===== config.mk =====
export PLATFORM = ihp-sg13g2
export DESIGN_NAME = wnd_arb
export DESIGN_NICKNAME = d
export VERILOG_FILES = /design/src/rtl/wnd_arb.sv
export SDC_FILE = /design/constraint.sdc
export NUM_CORES = 1
export LEC_CHECK = 0
export ABC_AREA = 1
export BUFFER_PORTS_ARGS = -buffer_cell sg13g2_buf_2
export CAP_MARGIN = 20
export CORE_AREA = 22 22 109 112
export CTS_CLUSTER_SIZE = 4
export DETAILED_ROUTE_END_ITERATION = 10
export DIE_AREA = 0 0 131 134
export PLACE_DENSITY = 0.76
export SLEW_MARGIN = 15
export SYNTH_ARGS = -nofsm -noshare
export SYNTH_HDL_FRONTEND = slang
export SYNTH_SLANG_ARGS = --single-unit

===== constraint.sdc =====
create_clock -name c -period 1.1 [get_ports c]
set_clock_uncertainty 0.15 [all_clocks]
set_input_delay 0.11 -clock c [delete_from_list [all_inputs] [get_ports c]]
set_output_delay 0.11 -clock c [all_outputs]
set_load 0.005 [all_outputs]

===== src/rtl/wnd_arb.sv =====
// wnd_arb -- frame-level arbiter sharing one window/corner pipeline between
// two camera pixel streams.
//
// A camera is granted for a whole frame on the rising edge of its fv. The
// granted stream is forwarded through one register stage. After the frame
// ends, the output is held at fv=0 for GAP cycles so the downstream window
// resets its row count and row buffers. Frame starts that arrive while the
// pipeline is busy, or that lose a simultaneous-start tie, are dropped and
// counted.
//
// Parameters:
//   MIN_HBLANK  minimum lv-low cycles required before a line
//   GAP         forced fv-low cycles after each granted frame
//   DROP_W      width of the saturating dropped-frame counters
//
// Ports:
//   c, rst            clock (rising edge); asynchronous active-high reset
//   p0/lv0/fv0        camera 0 pixel, line-valid, frame-valid
//   p1/lv1/fv1        camera 1 pixel, line-valid, frame-valid
//   en[1:0]           per-camera grant enable (gates new grants only)
//   clr               synchronous clear of both drop counters
//   p/lv/fv           forwarded stream to the window block
//   sel               camera currently or last granted
//   busy              high in GRANT or FLUSH
//   hb_err            one-cycle pulse when a line is masked for short blanking
//   drop0/drop1       saturating dropped-frame counts
//
// Optional feature macro: WND_ARB_HBLANK_CHECK_EN enables masking of lines
// whose preceding horizontal blanking is shorter than MIN_HBLANK.

module wnd_arb #(
  parameter int MIN_HBLANK = 8,
  parameter int GAP        = 4,
  parameter int DROP_W     = 8
) (
  input  logic              c,
  input  logic              rst,
  input  logic [7:0]        p0,
  input  logic [7:0]        p1,
  input  logic              lv0,
  input  logic              lv1,
  input  logic              fv0,
  input  logic              fv1,
  input  logic [1:0]        en,
  input  logic              clr,
  output logic [7:0]        p,
  output logic              lv,
  output logic              fv,
  output logic              sel,
  output logic              busy,
  output logic              hb_err,
  output logic [DROP_W-1:0] drop0,
  output logic [DROP_W-1:0] drop1
);

  typedef enum logic [1:0] {IDLE, GRANT, FLUSH} state_t;

  localparam int GW = (GAP > 1) ? $clog2(GAP) : 1;

  state_t        state;
  logic [GW-1:0] gcnt;
  logic [1:0]    fv_d;
  logic [1:0]    start;
  logic          nsel;
  logic          cur;
  logic [7:0]    p_c, p_f;
  logic          lv_c, lv_f, fv_c;
  logic          inc0, inc1;

  // fv_d resets to 1 so a camera already mid-frame when reset drops does
  // not look like a fresh frame start; it must show a real low->high edge.
  assign start = {fv1, fv0} & ~fv_d & en;

  // On a tie the camera that is not the current sel wins (round-robin).
  assign nsel = (start == 2'b11) ? ~sel : start[1];

  // Camera being looked at this cycle: the one about to be granted in IDLE,
  // otherwise the one already granted.
  assign cur  = (state == IDLE) ? nsel : sel;
  assign p_c  = cur ? p1  : p0;
  assign lv_c = cur ? lv1 : lv0;
  assign fv_c = cur ? fv1 : fv0;

  // Drops: any start while busy, or the tie loser (the camera equal to sel).
  assign inc0 = start[0] & ((state != IDLE) | (start[1] & ~sel));
  assign inc1 = start[1] & ((state != IDLE) | (start[0] &  sel));

`ifdef WND_ARB_HBLANK_CHECK_EN
  localparam int HW = $clog2(MIN_HBLANK + 1);

  logic [HW-1:0] hb_cnt, hb_cnt_n;
  logic          mask, mask_n, short_n, rise;

  // hb_cnt counts consecutive lv-low cycles and is cleared by lv high, so a
  // non-zero count with lv high marks the first pixel of a new line.
  always_comb begin
    rise     = lv_c & (hb_cnt != '0);
    short_n  = rise & (hb_cnt < HW'(MIN_HBLANK));
    mask_n   = lv_c & (rise ? short_n : mask);
    hb_cnt_n = lv_c ? '0 :
               (hb_cnt == HW'(MIN_HBLANK)) ? hb_cnt : hb_cnt + 1'b1;
    lv_f     = lv_c & ~mask_n;
    p_f      = mask_n ? 8'h00 : p_c;
  end

  always_ff @(posedge c or posedge rst) begin
    if (rst) begin
      hb_cnt <= '0;
      mask   <= 1'b0;
      hb_err <= 1'b0;
    end else begin
      hb_err <= 1'b0;
      if (state == IDLE) begin
        // Preset so the first line of a frame is never flagged.
        hb_cnt <= HW'(MIN_HBLANK);
        mask   <= 1'b0;
      end else if (state == GRANT && fv_c) begin
        hb_cnt <= hb_cnt_n;
        mask   <= mask_n;
        hb_err <= short_n;
      end
    end
  end
`else
  assign lv_f   = lv_c;
  assign p_f    = p_c;
  assign hb_err = 1'b0;
`endif

  always_ff @(posedge c or posedge rst) begin
    if (rst) begin
      state <= IDLE;
      gcnt  <= '0;
      fv_d  <= 2'b11;
      sel   <= 1'b0;
      busy  <= 1'b0;
      fv    <= 1'b0;
      lv    <= 1'b0;
      p     <= 8'h00;
    end else begin
      fv_d <= {fv1, fv0};
      unique case (state)
        IDLE: begin
          if (|start) begin
            state <= GRANT;
            busy  <= 1'b1;
            sel   <= nsel;
            fv    <= 1'b1;
            lv    <= lv_f;
            p     <= p_f;
          end
        end
        GRANT: begin
          if (fv_c) begin
            lv <= lv_f;
            p  <= p_f;
          end else begin
            state <= FLUSH;
            gcnt  <= GW'(GAP - 1);
            fv    <= 1'b0;
            lv    <= 1'b0;
            p     <= 8'h00;
          end
        end
        FLUSH: begin
          if (gcnt == '0) begin
            state <= IDLE;
            busy  <= 1'b0;
          end else begin
            gcnt <= gcnt - 1'b1;
          end
        end
        default: state <= IDLE;
      endcase
    end
  end

  // clr has priority over a same-cycle increment.
  always_ff @(posedge c or posedge rst) begin
    if (rst) begin
      drop0 <= '0;
      drop1 <= '0;
    end else if (clr) begin
      drop0 <= '0;
      drop1 <= '0;
    end else begin
      if (inc0 && drop0 != '1) drop0 <= drop0 + 1'b1;
      if (inc1 && drop1 != '1) drop1 <= drop1 + 1'b1;
    end
  end

endmodule


==> results of run 1 <==
==> worst max-delay path, stage by stage (launching register included) <==
cell and delay [ps]:
dfrbpq_1 180, nand2_2 50, nor2b_2 60, nand2_2 50
nand3_1 50, buf_4 110, nand2_2 80, nand2_2 40
nand3_1 130, buf_4 140, nand2_2 50, nand2_2 40
==> worst max path at each step <==
stage	from	end	slack (ps)	depth (start not counted)
global route	drop1[1]	drop1[5]	-220	9
global placement	fv1	p[3]	-110	11
CTS	fv_d[0]	p[1]	-120	11
finish	fv_d[0]	p[1]	-140	11
floorplan	fv_d[0]	p[0]	-60	10
detailed placement	fv0	p[1]	-130	12
==> metrics by stage <==
step | setup TNS, ps | instance area [um2] | utilization [%] | power, mW
floorplan | -1141 | 3569 | - | 2.887
detailed placement | -2385 | 4438 | 58.76 | 3.387
finish | -2918 | 4893 | 64.79 | 4.101
global placement | -1941 | 4438 | 58.76 | 3.357
CTS | -2262 | 4781 | 63.30 | 4.060
global route | -5187 | 4893 | 64.79 | 4.345
==> layer usage <==
layer	track usage, %	routed length, um
Metal2	15.59	4247
Metal3	9.080	3130
Metal4	0.1358	133
Metal5	0	3
==> flip-flops by register name, indices dropped and copies added (netlist names) <==
| name | flops |
|---|---|
| sel | 1 |
| p | 8 |
| busy | 1 |
| drop1 | 8 |
| fv_d | 2 |
| fv | 1 |
| gcnt | 2 |
| lv | 1 |
| state | 2 |
| drop0 | 8 |
==> power breakdown <==
group	internal [mW]	switching, mW
logic	0.643	0.638
registers	2.08	0.117
clock network	0.316	0.306
total	3.04	1.06
==> final cells by class <==
cell class | instances | share of cell area, %
inverter | 36 | 4.042
clock buffer | 9 | 2.670
sequential | 34 | 34.26
clock inverter | 6 | 0.6674
multi-input combinational | 182 | 34.67
tie | 1 | 0.1483
timing repair buffer | 125 | 23.54
==> cell usage in the layout (no fill, tap or decap) <==
| cell | n |
|---|---|
| and2_1 | 3 |
| inv_1 | 41 |
| a21oi_1 | 4 |
| nor2b_1 | 10 |
| nor2_2 | 3 |
| buf_4 | 15 |
| nor2b_2 | 3 |
| o21ai_1 | 6 |
| dfrbpq_1 | 28 |
| nor2_1 | 13 |
| nand4_1 | 2 |
| nand2_2 | 42 |
| tielo | 1 |
| nand3b_1 | 9 |
| buf_8 | 3 |
| nor3_1 | 9 |
| dlygate4sd3_1 | 5 |
| buf_2 | 59 |
| buf_1 | 52 |
| inv_2 | 1 |
| dfrbpq_2 | 6 |
| nand3_1 | 25 |
| nand2_1 | 48 |
| a21oi_2 | 5 |
==> kinds of logic (layout without fill, tap and decap cells) <==
family / Yosys count / count (layout)
buffers and inverters: 44 / 176
DFF: 34 / 34
and+or+nand+nor: 167 / 167
AOI/OAI and AO/OA: 15 / 15
other: 1 / 1
==> what timing repair did <==
action | in CTS | in global routing
setup buffers | 12 | 4
pin swaps | 6 | 5
hold endpoints to repair | 5 | 1
endpoints found under the setup margin | 27 | 30
hold buffers | 4 | 1
gates resized for setup | 11 | 19
==> impl_summary.md, run 1 <==
Status
The flow ran to the end, but the final reports show violations. The final reports fail on negative setup slack.

Cells and area
The final cell count without fillers is about 400. The number of antenna diodes in the final layout is 0. The area taken by flip-flops and latches is around 1700 um2. The multi-input combinational cells in the finished layout cover a total of ~1700 um2. The final-stage net count is ~410. Relative to the synthesized area, the layout overhead comes to 37.60%.

The filler cells instantiated in the layout total between 400 and 500. Cells with a size suffix above 1 make up a little over a third of the layout.

Yosys
The net count after synthesis is roughly 290. The synthesized netlist devotes 0% of its cell area to XOR and XNOR gates. The commonest cells after synthesis are 66 x nand2_1, 35 x inv_1, 34 x dfrbpq_1.

After synthesis, the largest family of logic cells by area is simple AND/OR/NAND/NOR gates. Synthesis instantiated 21 different standard cells from the library. Summed over its instances, the top area cell type makes up 46.84% of the synthesized netlist area. The compound-cell area share of the yosys netlist is under 10%.

The largest total area in the synthesized netlist belongs to dfrbpq_1. The synthesized netlist devotes 41.28% of its cell area to simple gates. By area the synthesized netlist is led by dfrbpq_1 47%, nand2_1 13%, nand2_2 7.3%. The prevailing post-synth register cell is dfrbpq_1. The cell count after synthesis came out at 261. The synthesized netlist occupies a cell area of 3556 um2. Yosys instantiated no cell more often than nand2_1. The mean instance size in the synthesized netlist is 13.63 um2. Sequential elements use a little under half of the synthesized area. Measured against the total synthesized area, the mux share comes to 0%.

The number of flip-flops and latches in the synthesized netlist is 34. The count of synthesis-stage warnings from yosys is 1.

CTS
The TritonCTS clock tree is built. The clock edge transition at the registers on the reported setup and hold paths is ~40 ps. TritonCTS created 9 clock buffers. CTS built an H-tree with a depth of 3.

The clock reaches the later pin of the worst-skew pair after between 200 and 250 ps. The worst-case clock buffer depth is 2. The cell at the root of the clock tree is buf_4.

The number of sinks on the clock net is 34.

STA
The maximum clock rate is about 0.8 GHz. The smallest clock period supported by the final layout is computed as approximately 1200 ps. In this run the tightest slew margin relative to its limit is about 91%. The transition time at the pin with the least slew margin is ~220 ps. The total count of hold-check failures in the final report is 0. The max-fanout violation count came to 0. Setup violations remaining at the end of the flow were counted as 28. The max-slew violation count was 0.

The worst setup margin is -139.0 ps. The post-route clock period utilization is 112.6%. Setup repair after global routing could not meet its margin everywhere. Across all hold checks on the routed design, the worst slack comes to 30.91 ps.

Placement
The HPWL reported at the end of detailed placement is slightly below 6 mm. At the placement stage, the worst setup path has a slack of -127.4 ps. The number of placed instances with taps included is approximately 360.

At the end of routability-driven placement, the weighted congestion stood at between 0.5 and 0.6. In this run the tool buffered the top-level ports with 52 buffer cells.

Min path
The cell depth of the worst hold path is 3. The tightest min-delay check is of the input pin to flop type. The startpoint of the lowest-slack hold path is clr. The worst hold path terminates at drop0[7].

Drt
The first detailed-routing pass took 4 iterations. The vias per cell is 4.964. The via total after detailed routing is around 2000. The DRC violations left is 0. The antenna violation net count after detailed routing is 0. The violation count after the first detailed-route iteration is 54. Dividing the detail-routed wire length by the instance count gives about 19 um. For this block, the routed nets add up to 7.515 mm of wire.

Setup path
The path type of the worst setup path is flop to flop. In this run the critical register-to-register path is captured at p[1]. The slack of the worst reg-to-reg path is -140 ps. The number of cells on the worst reg-to-reg path is 11.

Data on the critical path arrives at its endpoint at about 1200 ps. For the worst setup path, the data required time is approximately 1100 ps. Of all nets on the critical path, the largest fanout is 8.

The beginning of the worst register-to-register path is fv_d[0]. The worst setup path is captured at a flop. STA classifies the critical path startpoint as a flop.

Pwr
For this design the static power due to leakage is 192.4 nW. The worst-case IR drop observed on VDD is around 11 mV. In this run the power density over the cells is 838.1 nW/um2.

Die
The count of pins on the block boundary is 54. The initialized floorplan defines 23 standard-cell rows. The die covers around 18000 um2. The well tap count is 0. The placeable core region is approximately 7600 um2. The die is ~130 um tall. The chip width is roughly 130 um.

For this configuration, the core starts out at a cell density of between 40% and 50%.

Global route
The aggregate global-route resource usage is 5.973%. The aggregate global routing overflow is 0. The first global-routing pass estimated roughly 12 mm of wire. The initial antenna violation count is 0. Entering global routing, the biggest net connects 9 pins. The number of global-route vias before repair was roughly 2000.

Job
The max-capacitance violation count is 0.
Note: power is estimated with default switching activity, not from simulation.
==> inputs of run 2 (changes only) <==
--- a/config.mk
+++ b/config.mk
@@ -13,6 +13,7 @@
 export DETAILED_ROUTE_END_ITERATION = 10
 export DIE_AREA = 0 0 131 134
 export PLACE_DENSITY = 0.76
+export REMOVE_ABC_BUFFERS = 1
 export SLEW_MARGIN = 15
 export SYNTH_ARGS = -nofsm -noshare
 export SYNTH_HDL_FRONTEND = slang
==> run 2 against run 1 <==
  * The flow still finishes with violations (negative setup slack)
  * Worst setup slack got worse by 25 ps
  * Critical path depth did not move
  * Worst hold slack improved by 4.4 ps
  * Largest cell class unchanged
  * Highest routed layer is now Metal4
==> impl_summary.md, run 2 (synthesis gave the netlist of run 1 again) <==
STA
The maximum clock rate is 0.7911 GHz. Across all setup checks in the final design, the least slack found is -164.1 ps. The max-slew violation count came to 0. The transition time at the pin with the least slew margin is 223.1 ps. The sum of negative setup slack is -3643 ps. The total count of hold-check failures in the final report came to 0. The post-route clock period utilization is 114.9%.

Setup repair after global routing could not meet its margin everywhere. Setup violations remaining at the end of the flow were counted as 30. Counting I/O delays and the setup requirement, the final critical path takes around 1300 ps. Headroom to the max-slew limit came out at a little over 90%. The max-fanout violation count is 0.

Die
Once the floorplan was initialized, standard cells occupied ~47% of the core. The chip width is between 100 and 150 um. The count of pins on the block boundary is between 50 and 60. The die footprint is ~18000 um2.

The placeable core region is 7553 um2. The well tap count is 0. The floorplan has 23 rows. From bottom edge to top edge, the die measures between 100 and 150 um.

Global route
The aggregate global-route resource usage is 6.227%. For this run the aggregate overflow at the end of global routing stands at 0. The first global-routing pass estimated between 10 and 15 mm of wire. Entering global routing, the biggest net connects 9 pins. The initial antenna violation count is 0. The number of global-route vias before repair is 2035.

Drt
In this run the remaining antenna-violating nets after routing total 0. After detailed routing, the total wire length is between 8 and 9 mm. The first-pass detailed-route iteration total is 4. After detailed routing, the number of remaining DRC violations is 0.

After detailed routing, the average wire length per cell comes to between 15 and 20 um. Summing over every cut layer, the via total after detailed routing is between 2000 and 2500. The vias per cell is 5.094. In this run, the number of DRC markers left after iteration 0 of detailed routing was between 100 and 150.

Cells and area
The final cell count without fillers is 405. In the final layout, the multi-input gates occupy between 1500 and 2000 um2. The largest registers in the layout are drop0 (8), drop1 (8), p (8).

The growth of design area from synthesis to finish is 41.22%. The layout has 398 filler cells. In the layout the commonest cells are 66 x buf_2, 60 x buf_1, 46 x nand2_2. Leaving out fill and tap cells, the most frequent cell in the layout is buf_2.

Of the cells placed in the final design, the portion with a size suffix greater than 1 is 37.04%. The repair_antennas step left the layout with diodes totalling 0. The final-stage net count is around 430.

The final non-filler cell area is approximately 5000 um2. Once layout is complete, the utilization of the core stands at around two thirds. In the final layout, flip-flops and latches occupy around 1700 um2.

Setup path
The startpoint kind of the worst setup timing path is a flop. The terminus of the critical flop-to-flop path is p[5]. Of all nets on the critical path, the largest fanout is 8. STA puts the critical path data required time at around 1100 ps.

For this design, the slowest cell found on the critical path is dfrbpq_1. The startpoint identified for the worst register-to-register timing path is fv_d[1]. The cell that appears most often on the critical path is nand2_2. The number of cells on the worst reg-to-reg path is 11. The signal on the critical path passes through nand3_1, inv_1, nand3_1, buf_2, nand2_2, nand2_2, nand3_1, buf_2, buf_8, nand2_2, nand2_2. The worst stage delay on the critical path is 180 ps. The critical path ends at p[5]. The path type of the worst setup path is flop to flop. In this run the register-to-register setup slack is -160 ps. The endpoint arrival time on the critical path is between 1000 and 1500 ps. Tracing the worst setup path back leads to its startpoint at fv_d[1].

STA classifies the critical path endpoint as a flop.

Min path
In this run the worst hold path is classified as input pin to flop.

Pwr
The largest vdd supply drop is 8.472 mV. After layout, the design draws a total of 4.228 mW. For this design the static power due to leakage is 190.7 nW. In this run the power density over the cells is roughly 840 nW/um2.

CTS
For the worst-skew pair, the clock arrives at the later sink with an insertion delay of 230 ps. For this design, the sink count on the clock tree is 34. The clock passes through at most 2 buffers. CTS built an H-tree with a depth of 3. The clock buffer count from CTS is 9.

The tree is rooted in a buf_4. The clock edge transition at the registers on the reported setup and hold paths is 40 ps. The TritonCTS clock tree is built.

Placement
The number of placed instances with taps included is approximately 360. The instance area at placement is between 4000 and 5000 um2. Summed over all nets, the half-perimeter wirelength after detailed placement is roughly 5.8 mm. At the end of routability-driven placement, the weighted congestion stood at around 0.56. The port buffer count is 52.

Status
The flow ran to the end, but the final reports show violations. The checks that failed: negative setup slack.

Job
Max-cap violations in this run came to 0.
[run 2: worst min path at each step]
stage | from | endpoint | slack, ps | cells after the start
2_1_floorplan | fv0 | fv_d[0] | 10 | 1
3_3_place_gp | fv | fv | 130 | 2
3_5_place_dp | fv | fv | 140 | 2
4_1_cts | p1[1] | p[1] | 30 | 7
5_1_grt | p1[7] | p[7] | 20 | 7
6_report | p1[7] | p[7] | 40 | 7
[run 2: metrics by stage]
stage / hold slack (ps) / setup WS (ps)
after floorplan: 10.84 / -464.9
after global routing: 24.76 / -257.8
after CTS: 27.54 / -148.9
after detailed placement: 136.0 / -147.1
final: 35.26 / -164.1
after global placement: 131.2 / -90.29
[run 2: per-layer routing]
layer | part of all wire [%] | routed length, um | track usage, % | vias up
Metal2 | 53 | 4297 | 15.73 | 890
Metal3 | 44 | 3511 | 9.958 | 45
Metal1 | - | - | - | 1128
Metal4 | 3.1 | 247 | 0 | 0
Metal5 | 0 | 0 | 0 | -
[run 2: cell type report]
| cell class | instances | area share [%] |
|---|---|---|
| tie cells | 1 | 0.1445 |
| inverters | 36 | 4.082 |
| repair buffers | 137 | 24.86 |
| flip-flops and latches | 34 | 33.24 |
| multi-input cells | 182 | 34.43 |
| clock inverters | 6 | 0.6503 |
| clock buffers | 9 | 2.601 |
[run 2: critical path: cells and delay by family (launching register included)]
| kind | cells | cell delay (ps) |
|---|---|---|
| DFF | 1 | 180 |
| and+or+nand+nor | 7 | 450 |
| buffers and inverters | 4 | 360 |
[run 2: what timing repair did]
action                                 CTS  global route
resized for setup                        8            47
endpoints found under the hold margin    5             0
hold buffers                             5             0
setup endpoints to repair               29            31
pin swaps                               14            26
setup buffers                           21            18
[run 2: power breakdown]
part	total (mW)	internal [mW]	switching [mW]
combinational	1.41	0.715	0.698
sequential	2.19	2.08	0.113
clock	0.623	0.316	0.307
total	4.23	3.11	1.12
==> inputs of run 3 (changes only) <==
--- a/config.mk
+++ b/config.mk
@@ -5,13 +5,13 @@
 export SDC_FILE = /design/constraint.sdc
 export NUM_CORES = 1
 export LEC_CHECK = 0
-export ABC_AREA = 1
 export BUFFER_PORTS_ARGS = -buffer_cell sg13g2_buf_2
 export CAP_MARGIN = 20
-export CORE_AREA = 22 22 109 112
+export CORE_AREA = 18 18 101 104
 export CTS_CLUSTER_SIZE = 4
 export DETAILED_ROUTE_END_ITERATION = 10
-export DIE_AREA = 0 0 131 134
+export DIE_AREA = 0 0 119 122
+export MAX_ROUTING_LAYER = Metal4
 export PLACE_DENSITY = 0.76
 export REMOVE_ABC_BUFFERS = 1
 export SLEW_MARGIN = 15
==> run 3 against run 2 <==
  * The flow still finishes with violations (negative setup slack)
  * Clock power shrank 3%
  * Worst setup slack improved by 64 ps
  * Die area is 17% lower
  * Highest routed layer unchanged
  * Critical path type unchanged
  * Area after synthesis fell by 11%
  * Sequential cell count is the same
  * Global-route usage grew 2.5 points
  * Via count is 25% lower
==> impl_summary.md, run 3 <==
Placement
The port buffer count is 52. The HPWL reported at the end of detailed placement is ~4.8 mm. Summing all placed instances gives a cell area of approximately 3900 um2. Routability-driven placement finished with a final weighted congestion of just over 0.7.

The worst setup slack after placement is -150.2 ps.

CTS
The H-tree depth is 3. The number of clock buffers added by TritonCTS is 9. At the later pin of the worst-skew pair, clock insertion delay measures 220 ps.

Clock-pin slew was measured on the worst setup and hold paths at roughly 40 ps. The TritonCTS clock tree is built. Counting every sink on the clock net gives 34. The cell at the root of the clock tree is buf_4. No sink is reached through more buffers than the 2 on the longest clock path.

Yosys
The post-synthesis cell area is around 3100 um2. The cell count after synthesis came out at 179. By area the synthesized netlist is led by dfrbpq_1 53%, mux2_1 5.8%, a21o_1 4.0%. Counting distinct cell types in the post-synthesis netlist gives 27. The mean instance size in the synthesized netlist is 17.60 um2.

The proportion of netlist area held by the largest area contributor is between 50% and 60%. The most common cell in the synthesized netlist is dfrbpq_1. After synthesis the netlist holds a flip-flop and latch count of 34. The count of synthesis-stage warnings from yosys is 1. The largest area contributor in the synthesized netlist is dfrbpq_1. The prevailing post-synth register cell is dfrbpq_1.

The share of the Yosys chip area taken by registers is a little over half. The commonest cells after synthesis are 34 x dfrbpq_1, 17 x nor2_1, 13 x a21oi_1, 13 x and2_1, 11 x inv_1.

Cells and area
The number of antenna diodes is 0. The final-stage net count is around 310. The largest registers in the layout are drop0 (8), drop1 (8), p (8). The most common library cell in the layout ignoring fill and taps is buf_2. In the final layout, the multi-input gates occupy ~1400 um2.

The layout has between 300 and 400 filler cells. The fraction of layout instances using a drive strength above 1 is between 30% and 40%. The final non-filler cell area is between 4000 and 5000 um2. The growth of design area from synthesis to finish is 37.10%. The top cell types in the final layout, fill and taps aside, are 59 x buf_2, 35 x buf_1, 34 x dfrbpq_1. Summing all flip-flop and latch instances after layout gives around 1700 um2.

Status
The run finished, with violations left. The checks that failed: negative setup slack.

Drt
The Metal2 wire length is between 3 and 4 mm. The final routed wire length divided by cell count is ~21 um. The routed length on Metal4 is 73 um. The routed wire length is 6.184 mm. Summing over every cut layer, the via total after detailed routing is roughly 1600. The first routing iteration left 46 violations. For this run, design rule violations remaining after detail routing come to 0. The vias per cell is around 5.3. The antenna violation net count after detailed routing is 0. The first-pass detailed-route iteration total is 4. The sum of Metal3 wire segment lengths after detailed routing is 2.853 mm.

Die
The starting utilization of the core area is between 40% and 50%. The total area inside the core boundary comes to 6866 um2. For this floorplan the total number of well-tap instances is 0. The floorplan has 22 rows. The chip width is 119 um.

The die footprint is 14520 um2. The floorplan step set the die height to around 120 um. The count of pins on the block boundary is 54.

STA
The sum of negative setup slack is -1554 ps. Hold is met by ~22 ps. The smallest clock period supported by the final layout is computed as about 1200 ps. Setup violations remaining at the end of the flow were counted as 24. The max-fanout violation count is 0. The total count of hold-check failures in the final report is 0. The max-slew violation count is 0. Once routing completed, OpenROAD measured the worst setup slack at -99.87 ps. The maximum clock rate is around 0.83 GHz. For the pin with the worst max-slew slack, the measured transition is 179.1 ps. The relative slew slack is a little over 90%. Setup repair after global routing could not meet its margin everywhere. Of the available clock period, the critical path in the final layout requires 109.1%.

Setup path
The slack of the worst reg-to-reg path is -100 ps. Along the worst path, the maximum fanout reaches 7. The endpoint arrival time on the critical path is 1140 ps. STA classifies the critical path endpoint as a flop. For the worst setup path, the data required time is around 1000 ps. The startpoint kind of the worst setup timing path is a flop. The setup path with the least slack is of type flop to flop.

Pwr
Per report_power, the sequential group accounts for a little over half of the total. For this design the ratio of total power to cell area is 904.5 nW/um2. The fraction of power consumed by combinational cells is between 20% and 30%.

The analysis attributes to net switching a power of between 800 and 900 uW. The completed layout was analyzed and its total power is between 3 and 4 mW. Internal power comes to approximately 3.0 mW. Of the total power, the share spent switching nets is around 22%.

The worst-case IR drop observed on VDD is around 11 mV. The clock network accounts for between 10% and 20% of the total power. The leakage power is between 150 and 200 nW.

Job
The max-capacitance violation count is 0.

Global route
The initial antenna violation count is 0. The first global-routing pass estimated between 9 and 10 mm of wire. The number of global-route vias before repair is ~1600. The aggregate global-route resource usage is under 10%. Entering global routing, the biggest net connects 9 pins.

Summed over all layers, the global routing overflow is 0.

Min path
The worst hold path belongs to the class input pin to flop.
==> run 3: power groups by stage <==
stage          Sequential [mW]  Combinational, mW  Clock, mW
2_1_floorplan             2.19              0.541          0
3_3_place_gp              2.16               1.04          0
3_5_place_dp              2.16               1.06          0
4_1_cts                   2.15               1.09      0.625
5_1_grt                   2.17               1.27      0.684
6_report                  2.15               1.15      0.607
==> run 3: layer usage <==
layer / vias up / share of wire [%] / global-route usage, %
Metal1: 861 / - / -
Metal2: 681 / 53 / 15.26
Metal3: 11 / 46 / 10.30
Metal4: 0 / 1.2 / 0
Metal5: - / 0 / -
==> run 3: cell type report <==
cell class	count	area share (%)
timing repair buffer	106	23.66
inverter	11	1.387
clock buffer	9	3.025
tie	1	0.1681
multi-input combinational	126	32.44
sequential	34	38.57
clock inverter	6	0.7563
==> run 3: worst max-delay path, cell delays in order, from the launching register on <==
cell and delay (ps):
dfrbpq_1 180, nand3_1 110, o21ai_1 180, nand3_1 110, buf_4 110, or3_1 140, a21oi_2 80
==> run 3: logic make-up after synthesis <==
family	Yosys count	synth area share [%]
other	1	0.2304
flip-flops	34	52.88
XOR/XNOR	9	4.147
buffers and inverters	18	4.608
AO/OA/AOI/OAI	33	10.66
AND/OR/NAND/NOR	74	21.72
multiplexers	10	5.760
==> run 3: through the flow <==
stage | utilization, % | instances
3_3_place_gp | 57.00 | 268
4_1_cts | 61.92 | 290
2_1_floorplan | - | 172
5_1_grt | 62.90 | 293
6_report | 62.90 | 293
3_5_place_dp | 57.00 | 268
==> run 3: path summary, 6_finish.rpt <==
kind	endpoint	cells after the start	from
setup / recovery	drop0[1]	6	fv_d[1]
hold / removal	p[3]	3	p1[3]
setup reg to reg	drop0[1]	6	fv_d[1]
hold reg to reg	busy	2	busy
max in group asynchronous	drop1[5]	4	rst
min in group asynchronous	p[5]	2	rst
==> run 3: what timing repair did <==
| action | 4_1_cts | 5_1_grt |
|---|---|---|
| endpoints found under the hold margin | 2 | 0 |
| gates cloned | 0 | 0 |
| pin swaps | 24 | 16 |
| setup endpoints to repair | 25 | 26 |
| hold buffers | 2 | 0 |
| gates resized for setup | 11 | 8 |
| setup buffers | 5 | 3 |
